<file path="config.mk">
export PLATFORM = ihp-sg13g2
export DESIGN_NAME = muldiv_seq
export DESIGN_NICKNAME = d
export VERILOG_FILES = /design/src/rtl/muldiv_seq.sv
export SDC_FILE = /design/constraint.sdc
export NUM_CORES = 1
export LEC_CHECK = 0
export ABC_AREA = 1
export BUFFER_PORTS_ARGS = -buffer_cell sg13g2_buf_4
export CAP_MARGIN = 20
export CORE_AREA = 17 17 201 204
export CTS_BUF_LIST = sg13g2_buf_4
export CTS_CLUSTER_SIZE = 8
export DETAILED_ROUTE_END_ITERATION = 7
export DIE_AREA = 0 0 218 221
export MAX_ROUTING_LAYER = Metal4
export PLACE_DENSITY = 0.81
export SETUP_SLACK_MARGIN = 0.15
export SLEW_MARGIN = 20
export SYNTH_ARGS = -nofsm -noshare
export SYNTH_HDL_FRONTEND = slang
export SYNTH_SLANG_ARGS = --single-unit
export TNS_END_PERCENT = 10
</file>
<file path="constraint.sdc">
create_clock -name clk -period 4.38 [get_ports clk]
set_input_delay 0.876 -clock clk [delete_from_list [all_inputs] [get_ports clk]]
set_output_delay 0.876 -clock clk [all_outputs]
set_load 0.05 [all_outputs]
</file>
<file path="src/rtl/muldiv_seq.sv">
// muldiv_seq: sequential 32-bit multiply/divide unit with HI/LO result registers.
// Define MULDIV_DIV_EN to build the div/divu datapath; without it only mult/multu are legal.
module muldiv_seq #(
    parameter int WIDTH = 32
) (
    input  logic             clk,
    input  logic             reset,
    input  logic             start,
    input  logic [4:0]       alucontrol,
    input  logic [WIDTH-1:0] srca,
    input  logic [WIDTH-1:0] srcb,
    output logic [WIDTH-1:0] hi,
    output logic [WIDTH-1:0] lo,
    output logic             busy,
    output logic             stall,
    output logic             done,
    output logic             dbz
);
    localparam logic [4:0] OP_MULT  = 5'b10011;
    localparam logic [4:0] OP_MULTU = 5'b10101;
`ifdef MULDIV_DIV_EN
    localparam logic [4:0] OP_DIV   = 5'b10110;
    localparam logic [4:0] OP_DIVU  = 5'b10111;
`endif

    typedef enum logic [1:0] {S_IDLE, S_RUN, S_DONE} state_t;

    state_t             r_state;
    logic [5:0]         r_cnt;
    logic [WIDTH-1:0]   r_a;
    logic [2*WIDTH-1:0] r_acc;
    logic [WIDTH-1:0]   r_hi;
    logic [WIDTH-1:0]   r_lo;
    logic               r_neg_lo;
    logic               r_busy;
    logic               r_done;
    logic               r_dbz;
`ifdef MULDIV_DIV_EN
    logic               r_is_div;
    logic               r_neg_hi;
    logic [WIDTH:0]     w_shift;
    logic [WIDTH:0]     w_diff;
    logic [2*WIDTH-1:0] w_div_step;
`endif

    logic               w_is_mult;
    logic               w_is_div;
    logic               w_signed;
    logic               w_legal;
    logic               w_dbz;
    logic [WIDTH-1:0]   w_mag_a;
    logic [WIDTH-1:0]   w_mag_b;
    logic [WIDTH:0]     w_sum;
    logic [2*WIDTH-1:0] w_mul_step;
    logic [2*WIDTH-1:0] w_prod;
    logic [2*WIDTH-1:0] w_step;
    logic [WIDTH-1:0]   w_hi_fin;
    logic [WIDTH-1:0]   w_lo_fin;

    always_comb begin
        w_is_mult = (alucontrol == OP_MULT) || (alucontrol == OP_MULTU);
`ifdef MULDIV_DIV_EN
        w_is_div  = (alucontrol == OP_DIV) || (alucontrol == OP_DIVU);
        w_signed  = (alucontrol == OP_MULT) || (alucontrol == OP_DIV);
        w_dbz     = w_is_div && (srcb == '0);
`else
        w_is_div  = 1'b0;
        w_signed  = (alucontrol == OP_MULT);
        w_dbz     = 1'b0;
`endif
        w_legal   = w_is_mult || w_is_div;
        w_mag_a   = (w_signed && srca[WIDTH-1]) ? -srca : srca;
        w_mag_b   = (w_signed && srcb[WIDTH-1]) ? -srcb : srcb;
    end

    // r_acc holds {partial product, remaining multiplier} or {remainder, dividend/quotient}
    always_comb begin
        w_sum      = {1'b0, r_acc[2*WIDTH-1:WIDTH]} + (r_acc[0] ? {1'b0, r_a} : '0);
        w_mul_step = {w_sum, r_acc[WIDTH-1:1]};
        w_prod     = r_neg_lo ? -w_mul_step : w_mul_step;
        w_step     = w_mul_step;
        w_hi_fin   = w_prod[2*WIDTH-1:WIDTH];
        w_lo_fin   = w_prod[WIDTH-1:0];
`ifdef MULDIV_DIV_EN
        w_shift    = r_acc[2*WIDTH-1:WIDTH-1];
        w_diff     = w_shift - {1'b0, r_a};
        w_div_step = w_diff[WIDTH] ? {w_shift[WIDTH-1:0], r_acc[WIDTH-2:0], 1'b0}
                                   : {w_diff[WIDTH-1:0],  r_acc[WIDTH-2:0], 1'b1};
        if (r_is_div) begin
            w_step   = w_div_step;
            w_hi_fin = r_neg_hi ? -w_div_step[2*WIDTH-1:WIDTH] : w_div_step[2*WIDTH-1:WIDTH];
            w_lo_fin = r_neg_lo ? -w_div_step[WIDTH-1:0]       : w_div_step[WIDTH-1:0];
        end
`endif
    end

    always_ff @(posedge clk) begin
        if (reset) begin
            r_state <= S_IDLE;
            r_cnt   <= '0;
            r_busy  <= 1'b0;
            r_done  <= 1'b0;
            r_dbz   <= 1'b0;
            r_hi    <= '0;
            r_lo    <= '0;
        end else begin
            case (r_state)
                S_IDLE: begin
                    r_done <= 1'b0;
                    r_dbz  <= 1'b0;
                    if (start && w_legal) begin
                        r_cnt    <= '0;
                        r_neg_lo <= w_signed && (srca[WIDTH-1] ^ srcb[WIDTH-1]);
`ifdef MULDIV_DIV_EN
                        r_is_div <= w_is_div;
                        r_neg_hi <= w_signed && srca[WIDTH-1];
                        r_a      <= w_is_div ? w_mag_b : w_mag_a;
                        r_acc    <= {{WIDTH{1'b0}}, (w_is_div ? w_mag_a : w_mag_b)};
`else
                        r_a      <= w_mag_a;
                        r_acc    <= {{WIDTH{1'b0}}, w_mag_b};
`endif
                        if (w_dbz) begin
                            r_state <= S_DONE;
                            r_done  <= 1'b1;
                            r_dbz   <= 1'b1;
                        end else begin
                            r_state <= S_RUN;
                            r_busy  <= 1'b1;
                        end
                    end
                end
                S_RUN: begin
                    r_cnt <= r_cnt + 6'd1;
                    r_acc <= w_step;
                    if (r_cnt == 6'd31) begin
                        r_hi    <= w_hi_fin;
                        r_lo    <= w_lo_fin;
                        r_state <= S_DONE;
                        r_busy  <= 1'b0;
                        r_done  <= 1'b1;
                    end
                end
                S_DONE: begin
                    r_done  <= 1'b0;
                    r_dbz   <= 1'b0;
                    r_state <= S_IDLE;
                end
                default: r_state <= S_IDLE;
            endcase
        end
    end

    assign stall = (r_state == S_RUN) || ((r_state == S_IDLE) && start && w_legal);
    assign busy  = r_busy;
    assign done  = r_done;
    assign dbz   = r_dbz;
    assign hi    = r_hi;
    assign lo    = r_lo;

endmodule

</file>
### Yosys cells after proc, flatten, opt, wreduce, memory -nomap -nowiden

Cells that the tools add are included.

* register bits: 171
* input bits: 72

* $add $sub $neg: 5
* reduce and logical (&&, ||, !) cells: 19
* bitwise gates (word level): 2
* equal/unequal tests: 7
* mux-type cells: 16

Operators by type and width (number)
* $mux 64: 2
* $pmux 64 s2: 1
* $mux 32: 3
* $neg 32->32: 2
* $neg 64->64: 1
* $add 32x32->33: 1
* $pmux 6 s2: 1
* $eq 5x5->1 const B: 2
* $reduce_and 3->1: 3
* $reduce_and 2->1: 4
* $add 6x1->6 const B: 1
* $eq 6x5->1 const B: 1
* $logic_and 1x1->1: 6
* $mux 6: 1
* $mux 2: 2
* $ne 2x2->1 const B: 2
* $pmux 1 s2: 2
* $pmux 2 s2: 1
* $reduce_bool 2->1: 2
* $mux 1: 3
* $eq 2x1->1 const B: 1
* $eq 2x2->1 const B: 1
* $logic_not 2->1: 1
* $logic_or 1x1->1: 2
* 3 further kinds: 3

### Depth between registers and ports, before layout

Gate-level depths: netlist of the first run.

* word-level depth: 5
* gate-level depth with buffers: 39

### Worst setup path after synthesis of the first run

Ideal clock, no wire load.

* path type: input port to flip-flop
* start point: input port srcb[1]
* end point: register r_acc[30]
* setup slack: 0.953 ns
* cell stages on the path: 37
* path buffers: 0
* arrival time: 3.297 ns
* required time: 4.250 ns
* path through: inv_1 -> nand3b_1 -> or2_1 -> nor2_2 -> nand2b_1 -> nor2_1 -> nand3b_1 -> nor2_1 -> nand2b_1 -> nor2_1 -> nand2b_1 -> nor2_1 -> inv_1 -> nor2_1 -> nand2_1 -> nor2_1 -> nand2_1 -> nor2_1 -> inv_1 -> nor2_1 -> inv_1 -> nor2_1 -> inv_1 -> nor2_1 -> nand2_1 -> nor2_1 -> inv_1 -> nor2_1 -> nand2_1 -> nor2_1 -> nand2_1 -> nor2_1 -> nand2_1 -> nand2_1 -> xnor2_1 -> o21ai_1 -> o21ai_1

* longest elaborated chain between the ends: 4

Ends and longest elaborated chain
* from (decl): RTL line 11 `input logic [WIDTH-1:0] srcb,`
* $neg 32->32: RTL line 73 `w_mag_b = (w_signed && srcb[WIDTH-1]) ? -srcb : srcb;`
* $mux 32: RTL line 73
* $mux 64: RTL line 111 `if (start && w_legal) begin`
* $pmux 64 s2: RTL line 107 `case (r_state)`
* to (signal assigned): RTL line 121 `r_acc <= {{WIDTH{1'b0}}, w_mag_b};`
* to (signal assigned): RTL line 135 `r_acc <= w_step;`
* to (decl): RTL line 31 `logic [2*WIDTH-1:0] r_acc;`

Every way passes these cells. The select of a mux whose other input is x is not followed.
A chain may end at the register's enable or synchronous reset.

### Worst setup path in the final report of the first run

* start point: register r_acc[0]
* end point: register r_hi[31], in the netlist hi[31]

* longest elaborated chain between the ends: 4

Ends and longest elaborated chain
* $mux 32 *: RTL line 78 `w_sum = {1'b0, r_acc[2*WIDTH-1:WIDTH]} + (r_acc[0] ? {1'b0, r_a} : '0);`
* $add 32x32->33 *: RTL line 78
* $neg 64->64: RTL line 80 `w_prod = r_neg_lo ? -w_mul_step : w_mul_step;`
* $mux 64 *: RTL line 80
* to (signal assigned): RTL line 137 `r_hi <= w_hi_fin;`
* to (decl): RTL line 32 `logic [WIDTH-1:0] r_hi;`

Every way passes the cells marked *; elsewhere a longest branch is shown, timed or not.

==> results of run 1 <==
## flip-flops by register name (all words and copies together), names as in the netlist
| name | flops |
|---|---|
| busy | 1 |
| done | 1 |
| hi | 32 |
| lo | 32 |
| r_a | 32 |
| r_acc | 64 |
| r_cnt | 6 |
| r_neg_lo | 1 |
| r_state | 2 |
## worst paths after layout
check	end	slack (ns)	depth (start not counted)
worst max-delay path	hi[31]	0.74	30
worst min register to register	r_cnt[3]	0.29	2
worst max register to register	hi[31]	0.74	30
worst min-delay path	r_cnt[3]	0.29	2
## cell usage in the layout (no fill, tap or decap), types with 5 or more instances in the layout
cell type  count
nand2_1      241
o21ai_1      193
inv_1        191
buf_4        187
dfrbpq_1     171
tiehi        171
nor2_1       146
a21oi_1      133
buf_1         89
xnor2_1       69
a22oi_1       57
nand3_1       45
nor3_1        40
xor2_1        37
nand2b_1      26
nor2_2        13
nand3b_1       8
nand2_2        7
nor3_2         6
and2_1         6
nor2b_1        5
## critical path: cells and delay by family, from the launching register on
family / cells / cell delay [ns]
flip-flops: 1 / 0.22
buffers and inverters: 5 / 0.66
AO/OA/AOI/OAI: 1 / 0.19
XOR/XNOR: 1 / 0.15
AND/OR/NAND/NOR: 23 / 2.30
## per-layer routing
layer / vias to the layer above / GRT usage, %
Metal1: 5551 / -
Metal2: 4567 / 28.4
Metal3: 211 / 17.1
Metal4: 0 / 0.241
Metal5: - / -
## power groups by stage
stage          Combinational [W]  Sequential [W]  Clock (W)
6_report                 0.00169         0.00265   0.000810
5_1_grt                  0.00190         0.00267   0.000886
4_1_cts                  0.00167         0.00264   0.000817
3_5_place_dp             0.00166         0.00267          0
3_3_place_gp             0.00161         0.00266          0
2_1_floorplan            0.00131         0.00263          0
## through the flow
stage	power, W	setup slack [ns]	utilization, %
CTS	0.00514	0.758	71.5
detailed placement	0.00433	0.501	69.2
finish	0.00514	0.737	71.5
floorplan	0.00394	0.953	-
global placement	0.00427	0.609	69.2
global route	0.00545	0.353	71.5
## kinds of logic after synthesis
family | count (synthesis) | share of synthesized area [%]
AND/OR/NAND/NOR | 556 | 22.9
AO/OA/AOI/OAI | 389 | 18.6
buffers and inverters | 254 | 7.87
flip-flops | 171 | 42.6
XOR/XNOR | 106 | 7.83
other | 2 | 0.0738
multiplexers | 1 | 0.0923
## layout make-up
cell class                 instances  area (sq um)  area share [%]
clock buffer                      49           711            2.99
sequential                       171          8380            35.2
inverter                         184          1020            4.29
clock inverter                    11          59.9           0.252
multi-input combinational       1052          9720            40.9
timing repair buffer             227          2650            11.1
tie                              172          1250            5.25
==> results.yml, run 1 <==
outcome:
  status: "finished, violations left"
  violations: "fanout limit"
global_route:
  grt_max_degree: 17
  track_usage_pct: 15.4
  grt_pass1_vias: 10400
  grt_overflow: 0
  antenna_found_initial: 0
  grt_first_pass_wirelength_mm: 63.7
worst_setup_path:
  worstSetupEndpointType: "flop"
  slowest_delay_ns: 0.22
  crit_path_start: "r_acc[0]"
  worstSetupPathType: "reg2reg"
  cp_max_fo: 8
  startpoint_type: "flop"
  rr_startpoint: "r_acc[0]"
  slowest_stage: "dfrbpq_1"
  required_ns: 4.66
  cp_data_arrival_time_ns: 3.93
routing:
  remaining_drc_errors: 0
  metal2_length_mm: 21.6
  avgRoutedWirePerCell_microns: 21.5
  wl_metal3_mm: 17.3
  top_layer: "Metal4"
  drtPass1Iterations: 5
  metal4_length_mm: 1.33
  ant_nets: 0
  drt_iter0_markers: 564
  vias_per_cell: 5.54
  finalWirelength_mm: 40.2
  num_vias: 10300
yosys:
  synthCells: 1479
  synth_top_area_share_pct: 42.6
  synthTopCellsByCount: "241 x nand2_1, 193 x o21ai_1, 180 x inv_1"
  synth_most_common_cell: "nand2_1"
  yosys-top-cells-area: "dfrbpq_1 43%, o21ai_1 8.9%, nand2_1 8.9%, a21oi_1 6.1%, nor2_1 5.4%"
  syn_area_sq_um: 19700
  synthDistinctLibCells: 36
  yosysTopAreaCell: "dfrbpq_1"
  synth-main-ff-cell: "dfrbpq_1"
  ys_warn_count: 1
  ys_ff_latch: 171
  seq_area_frac_synth_pct: 42.6
  synth_area_per_cell_sq_um: 13.3
cts:
  cts_tree: "done"
  worstSkewPairLatency_ns: 0.40
  cts.path.max_buffers: 3
  postCtsSetupBuffers: 0
  clk_pin_slew_ns: 0.04
  cts_resized: 0
  cts-buffers-inserted: 49
  root_buffer: "buf_4"
  cts_max_level: 5
  cts.sinks: 171
  holdBufCountCts: 0
floorplan:
  tap_cells: 0
  dieArea_sq_um: 48200
  core_area_sq_um: 33300
  die_x_microns: 218
  io-pin-count: 140
  fp-row-count: 48
  die_h_microns: 221
  initial_core_util_pct: 59.1
pwr:
  clockPowerShare_pct: 15.7
  sequentialPowerShare_pct: 51.4
  p_leak_nw: 708
  peakVddDrop_mv: 7.58
  netSwitchingPower_w: 0.00157
  pwr_density_cell_nw_per_um2: 216
  p_sw_share_pct: 30.6
  internal_power_w: 0.00357
  power_frac_comb_pct: 32.8
cells_and_area:
  syn_to_final_growth_pct: 21.0
  fillers: 1675
  fin_area_sq_um: 23800
  diodes: 0
  layout.nets: 1929
  drive_gt1_share_pct: 12.0
  fin_cells: 1866
placement:
  dp_cells: 1806
  gp_congestion: 0.641
  port_buffers: 138
  place_area_sq_um: 23000
  hpwl_mm: 32.8
timing:
  setup-violations-final: 0
  tns_ns: 0
  worst_pin_slew_ns: 0.410
  clock_skew_ns: 0.0138
  rsz0062_at_grt: "false"
  max_freq_mhz: 274
  maxSlewHeadroom_pct: 83.6
  fin_crit_sh_pct: 83.2
  hold_violations: 0
  report.final.slew_viol_count: 0
  whs_ns: 0.291
  period_needed_ns: 3.64
  drv_fanout: 1
min_path:
  hp-class: "reg2reg"
  hold_start: "r_cnt[3]"
flow_run:
  max_cap_viol_count: 0
Power figures use the tool's default switching activity.
==> run 2, diff against run 1 <==
==> constraint.sdc (replaced) <==
create_clock -name clk -period 3.56 [get_ports clk]
set_input_delay 0.712 -clock clk [delete_from_list [all_inputs] [get_ports clk]]
set_output_delay 0.712 -clock clk [all_outputs]
set_load 0.05 [all_outputs]
==> run 2 against run 1 <==
Against the previous run:
- the run still ends with fanout limit unresolved
- count of clock-buffer cells in the layout stayed put
- setup slack worse by 0.62 ns
- cell count grew 4.2%
- critical endpoint is now lo[7]
- highest routed layer unchanged
==> results.yml, run 2 (synthesis gave the netlist of run 1 again) <==
cells_and_area:
  drive_gt1_share_pct: 12.5
  layout.nets: 2007
  mostFrequentLayoutCells: "238 x nand2_1, 193 x o21ai_1, 191 x inv_1"
  diodes: 0
  fin_area_sq_um: 24400
  top_register: "r_acc"
  multi_input_area_sq_um: 9780
  largest_reg_flops: 64
  fillers: 1641
  mostFrequentLayoutCell: "nand2_1"
  seqCellArea_sq_um: 8380
  syn_to_final_growth_pct: 24.2
timing:
  rsz0062_at_grt: "true"
  report.final.slew_viol_count: 0
  period_needed_ns: 3.44
  layout_setup_ws_ns: 0.116
  max_freq_mhz: 290
  whs_ns: 0.293
  tns_ns: 0
  drv_fanout: 1
  maxSlewHeadroom_pct: 85.9
  hold_violations: 0
  clock_skew_ns: 0.0151
  worst_pin_slew_ns: 0.353
  fin_crit_sh_pct: 96.7
  setup-violations-final: 0
pwr:
  fin_total_pwr_w: 0.00638
  peakVddDrop_mv: 8.56
  sequentialPowerShare_pct: 51.1
  p_sw_share_pct: 30.7
  clockPowerShare_pct: 15.7
  pwr_density_cell_nw_per_um2: 261
  internal_power_w: 0.00443
  p_leak_nw: 679
  netSwitchingPower_w: 0.00196
  power_frac_comb_pct: 33.3
global_route:
  grt_pass1_vias: 10200
  track_usage_pct: 15.3
  grt_first_pass_wirelength_mm: 63.0
  grt_max_degree: 17
  antenna_found_initial: 0
  grt_overflow: 0
cts:
  cts_tree: "done"
  holdBufCountCts: 0
  root_buffer: "buf_4"
  clk_pin_slew_ns: 0.05
  cts.path.max_buffers: 3
  cts_max_level: 5
  cts.sinks: 171
  worstSkewPairLatency_ns: 0.41
  cts-buffers-inserted: 49
worst_setup_path:
  required_ns: 3.84
  r2r-end: "lo[7]"
  cpMostUsedCell: "buf_1"
  cp.buffers_inverters: 35
  worstRegToRegCells: 43
  worstSetupPathType: "reg2reg"
  slowest_delay_ns: 0.21
  rr_startpoint: "r_acc[1]"
  cp_max_fo: 3
  startpoint_type: "flop"
  slowest_stage: "dfrbpq_2"
  cp_data_arrival_time_ns: 3.72
  crit_family: "buffers and inverters"
  worstSetupEndpointType: "flop"
  r2r_setup_slack_ns: 0.12
routing:
  num_vias: 10800
  avgRoutedWirePerCell_microns: 21.4
  drtPass1Iterations: 4
  drt_iter0_markers: 544
  finalWirelength_mm: 41.6
  vias_per_cell: 5.53
  ant_nets: 0
  remaining_drc_errors: 0
min_path:
  hold_start: "r_cnt[1]"
  whs_path_depth: 2
  hp-class: "reg2reg"
  hold_end: "r_cnt[1]"
floorplan:
  die_h_microns: 221
  dieArea_sq_um: 48200
  tap_cells: 0
  die_x_microns: 218
  fp-row-count: 48
  core_area_sq_um: 33300
  initial_core_util_pct: 59.1
  io-pin-count: 140
placement:
  gp_congestion: 0.645
  hpwl_mm: 32.6
  port_buffers: 138
  place_area_sq_um: 23100
  pre_cts_ws_ns: -0.229
flow_run:
  max_cap_viol_count: 0
outcome:
  status: "finished, violations left"
  violations: "fanout limit"
[run 2: worst max path at each step]
stage               cells past startpoint     start         to
floorplan                              37   srcb[1]  r_acc[30]
global placement                       38   srcb[1]  r_acc[30]
detailed placement                     38   srcb[1]  r_acc[30]
CTS                                    31  r_acc[2]     hi[31]
global route                           43  r_acc[1]      lo[7]
finish                                 43  r_acc[1]      lo[7]
[run 2: power by group through the flow]
stage / Sequential, W / Clock [W] / Combinational, W
5_1_grt: 0.00328 / 0.00110 / 0.00238
3_5_place_dp: 0.00329 / 0 / 0.00206
4_1_cts: 0.00325 / 0.00101 / 0.00207
2_1_floorplan: 0.00323 / 0 / 0.00161
3_3_place_gp: 0.00327 / 0 / 0.00200
6_report: 0.00326 / 0.00100 / 0.00212
[run 2: repair_timing]
action,CTS,global route
pin swaps,3,31
setup buffers,3,66
endpoints found under the setup margin,4,15
hold endpoints to repair,0,0
resized for setup,0,18
[run 2: layout make-up]
cell class              instances  area share [%]
clock buffers                  49            2.91
tie cells                     172            5.11
repair buffers                305            13.2
clock inverters                11           0.245
flip-flops and latches        171            34.3
multi-input cells            1052            40.0
inverters                     184            4.18
[run 2: per-stage QoR]
step	cells	utilization [%]
final	1944	73.4
after global routing	1944	73.4
after CTS	1878	71.8
after detailed placement	1815	69.4
after global placement	1815	69.4
after floorplan	1649	-
[run 2: worst reg2reg max path: cells and delay by family (launching register included)]
kind | cells | stage delay (ns)
DFF | 1 | 0.21
and+or+nand+nor | 6 | 0.53
AOI/OAI and AO/OA | 1 | 0.07
xor gates and xnor gates | 1 | 0.10
buffers and inverters | 35 | 2.44
[run 2: per-layer routing]
metal	track usage (%)	up-vias	part of all wire (%)	routed length [microns]
Metal5	-	-	0	0
Metal1	-	5705	-	-
Metal4	0	0	4.7	1950
Metal3	17.2	322	43	18000
Metal2	28.0	4726	52	21700
==> run 3, diff against run 2 <==
--- a/config.mk
+++ b/config.mk
@@ -8,13 +8,12 @@
 export ABC_AREA = 1
 export BUFFER_PORTS_ARGS = -buffer_cell sg13g2_buf_4
 export CAP_MARGIN = 20
-export CORE_AREA = 17 17 201 204
+export CORE_AREA = 17 17 311 314
 export CTS_BUF_LIST = sg13g2_buf_4
 export CTS_CLUSTER_SIZE = 8
 export DETAILED_ROUTE_END_ITERATION = 7
-export DIE_AREA = 0 0 218 221
+export DIE_AREA = 0 0 328 331
 export MAX_ROUTING_LAYER = Metal4
-export PLACE_DENSITY = 0.81
 export SETUP_SLACK_MARGIN = 0.15
 export SLEW_MARGIN = 20
 export SYNTH_ARGS = -nofsm -noshare
==> run 3 against run 2 <==
Against the previous run:
- the flow still finishes with violations (fanout limit)
- critical path depth decreased by 14
- sequential share of layout area about the same
- fmax decreased by 0.46%
- global-route usage down 7.4 points
- largest cell class unchanged
- largest power group unchanged
==> results.yml, run 3 (synthesis gave the netlist of run 1 again) <==
global_route:
  grt_pass1_vias: 10800
  grt_max_degree: 17
  track_usage_pct: 7.87
  grt.busiest_layer: "Metal2"
  grt_use_metal2_pct: 13.0
  use_metal3_pct: 10.1
  antenna_found_initial: 0
  grtUsagemetal4_pct: 0
  grt_overflow: 0
  grt_first_pass_wirelength_mm: 72.3
floorplan:
  tap_cells: 0
  dieArea_sq_um: 109000
  fp-row-count: 78
  die_h_microns: 331
  die_x_microns: 328
  core_area_sq_um: 86500
  io-pin-count: 140
  initial_core_util_pct: 22.7
worst_setup_path:
  worstRegToRegCells: 29
  worstSetupEndpointType: "flop"
  slowest_delay_ns: 0.21
  worstSetupPathType: "reg2reg"
  cp_max_fo: 4
  slowest_stage: "o21ai_1"
  cpMostUsedCell: "nor2_2"
  startpoint_type: "flop"
  cp_data_arrival_time_ns: 3.75
  required_ns: 3.86
cells_and_area:
  layout.nets: 2007
  drive_gt1_share_pct: 12.5
  largest_reg_flops: 64
  diodes: 0
  mostFrequentLayoutCell: "nand2_1"
  seqCellArea_sq_um: 8380
  syn_to_final_growth_pct: 24.2
  top_register: "r_acc"
  fillers: 5934
  mostFrequentLayoutCells: "235 x nand2_1, 193 x o21ai_1, 191 x inv_1"
  multi_input_area_sq_um: 9790
timing:
  clock_skew_ns: 0.0163
  period_needed_ns: 3.46
  drv_fanout: 1
  setup-violations-final: 0
  hold_violations: 0
  maxSlewHeadroom_pct: 84.1
  max_freq_mhz: 289
  tns_ns: 0
  report.final.slew_viol_count: 0
  rsz0062_at_grt: "true"
  worst_pin_slew_ns: 0.400
  whs_ns: 0.300
  fin_crit_sh_pct: 97.2
  layout_setup_ws_ns: 0.100
cts:
  cts.path.max_buffers: 3
  cts-buffers-inserted: 49
  cts_tree: "done"
  worstSkewPairLatency_ns: 0.41
  holdBufCountCts: 0
  cts.sinks: 171
  root_buffer: "buf_4"
  clk_pin_slew_ns: 0.05
  cts_max_level: 5
outcome:
  status: "finished, violations left"
  violations: "fanout limit"
flow_run:
  max_cap_viol_count: 0
routing:
  remaining_drc_errors: 0
  avgRoutedWirePerCell_microns: 24.6
  num_vias: 10800
  finalWirelength_mm: 47.9
  vias_per_cell: 5.54
  drt_iter0_markers: 532
  drtPass1Iterations: 5
  ant_nets: 0
pwr:
  peakVddDrop_mv: 5.03
  fin_total_pwr_w: 0.00656
  pwr_density_cell_nw_per_um2: 269
  p_leak_nw: 3970
placement:
  gp_congestion: 0.603
  hpwl_mm: 39.3
  port_buffers: 138
  pre_cts_ws_ns: -0.148
min_path:
  hp-class: "reg2reg"
  whs_path_depth: 2
==> run 3: stage by stage <==
step	utilization [%]	std cells	instance area, sq um
after global placement	27.0	1849	23300
after global routing	28.2	1944	24400
after detailed placement	27.0	1849	23300
final	28.2	1944	24400
after CTS	27.9	1912	24100
after floorplan	-	1649	20900
==> run 3: repair_timing <==
action | CTS | global route
setup endpoints to repair | 2 | 19
setup buffers | 3 | 32
gates resized for setup | 0 | 19
pin swaps | 2 | 24
==> run 3: path summary, 6_finish.rpt <==
check	start	endpoint	slack, ns
max	r_acc[1]	hi[28]	0.10
min	r_cnt[3]	r_cnt[3]	0.30
max reg2reg	r_acc[1]	hi[28]	0.10
min reg2reg	r_cnt[3]	r_cnt[3]	0.30
==> run 3: layout make-up <==
class | instances | share of cell area [%]
clock buffer | 49 | 2.91
clock inverter | 11 | 0.245
inverter | 184 | 4.18
multi-input combinational | 1052 | 40.1
sequential | 171 | 34.3
tie | 172 | 5.11
timing repair buffer | 305 | 13.2
==> run 3: per-layer routing <==
layer	part of all wire, %	routed length [microns]
Metal4	2.6	1220
Metal2	50	23800
Metal3	48	22900
Metal5	0	0
==> run 3: power breakdown <==
group | switching [W] | internal, W | total (W)
sequential | 0.000166 | 0.00309 | 0.00326
combinational | 0.00141 | 0.000865 | 0.00227
clock | 0.000511 | 0.000513 | 0.00103
total | 0.00209 | 0.00447 | 0.00656
==> run 3: worst max-delay path: cells and delay by family, from the launching register on <==
family,cells,cell delay [ns]
compound gates,2,0.27
xor+xnor,1,0.11
buf+inv,1,0.03
flops,1,0.20
simple gates,25,2.75
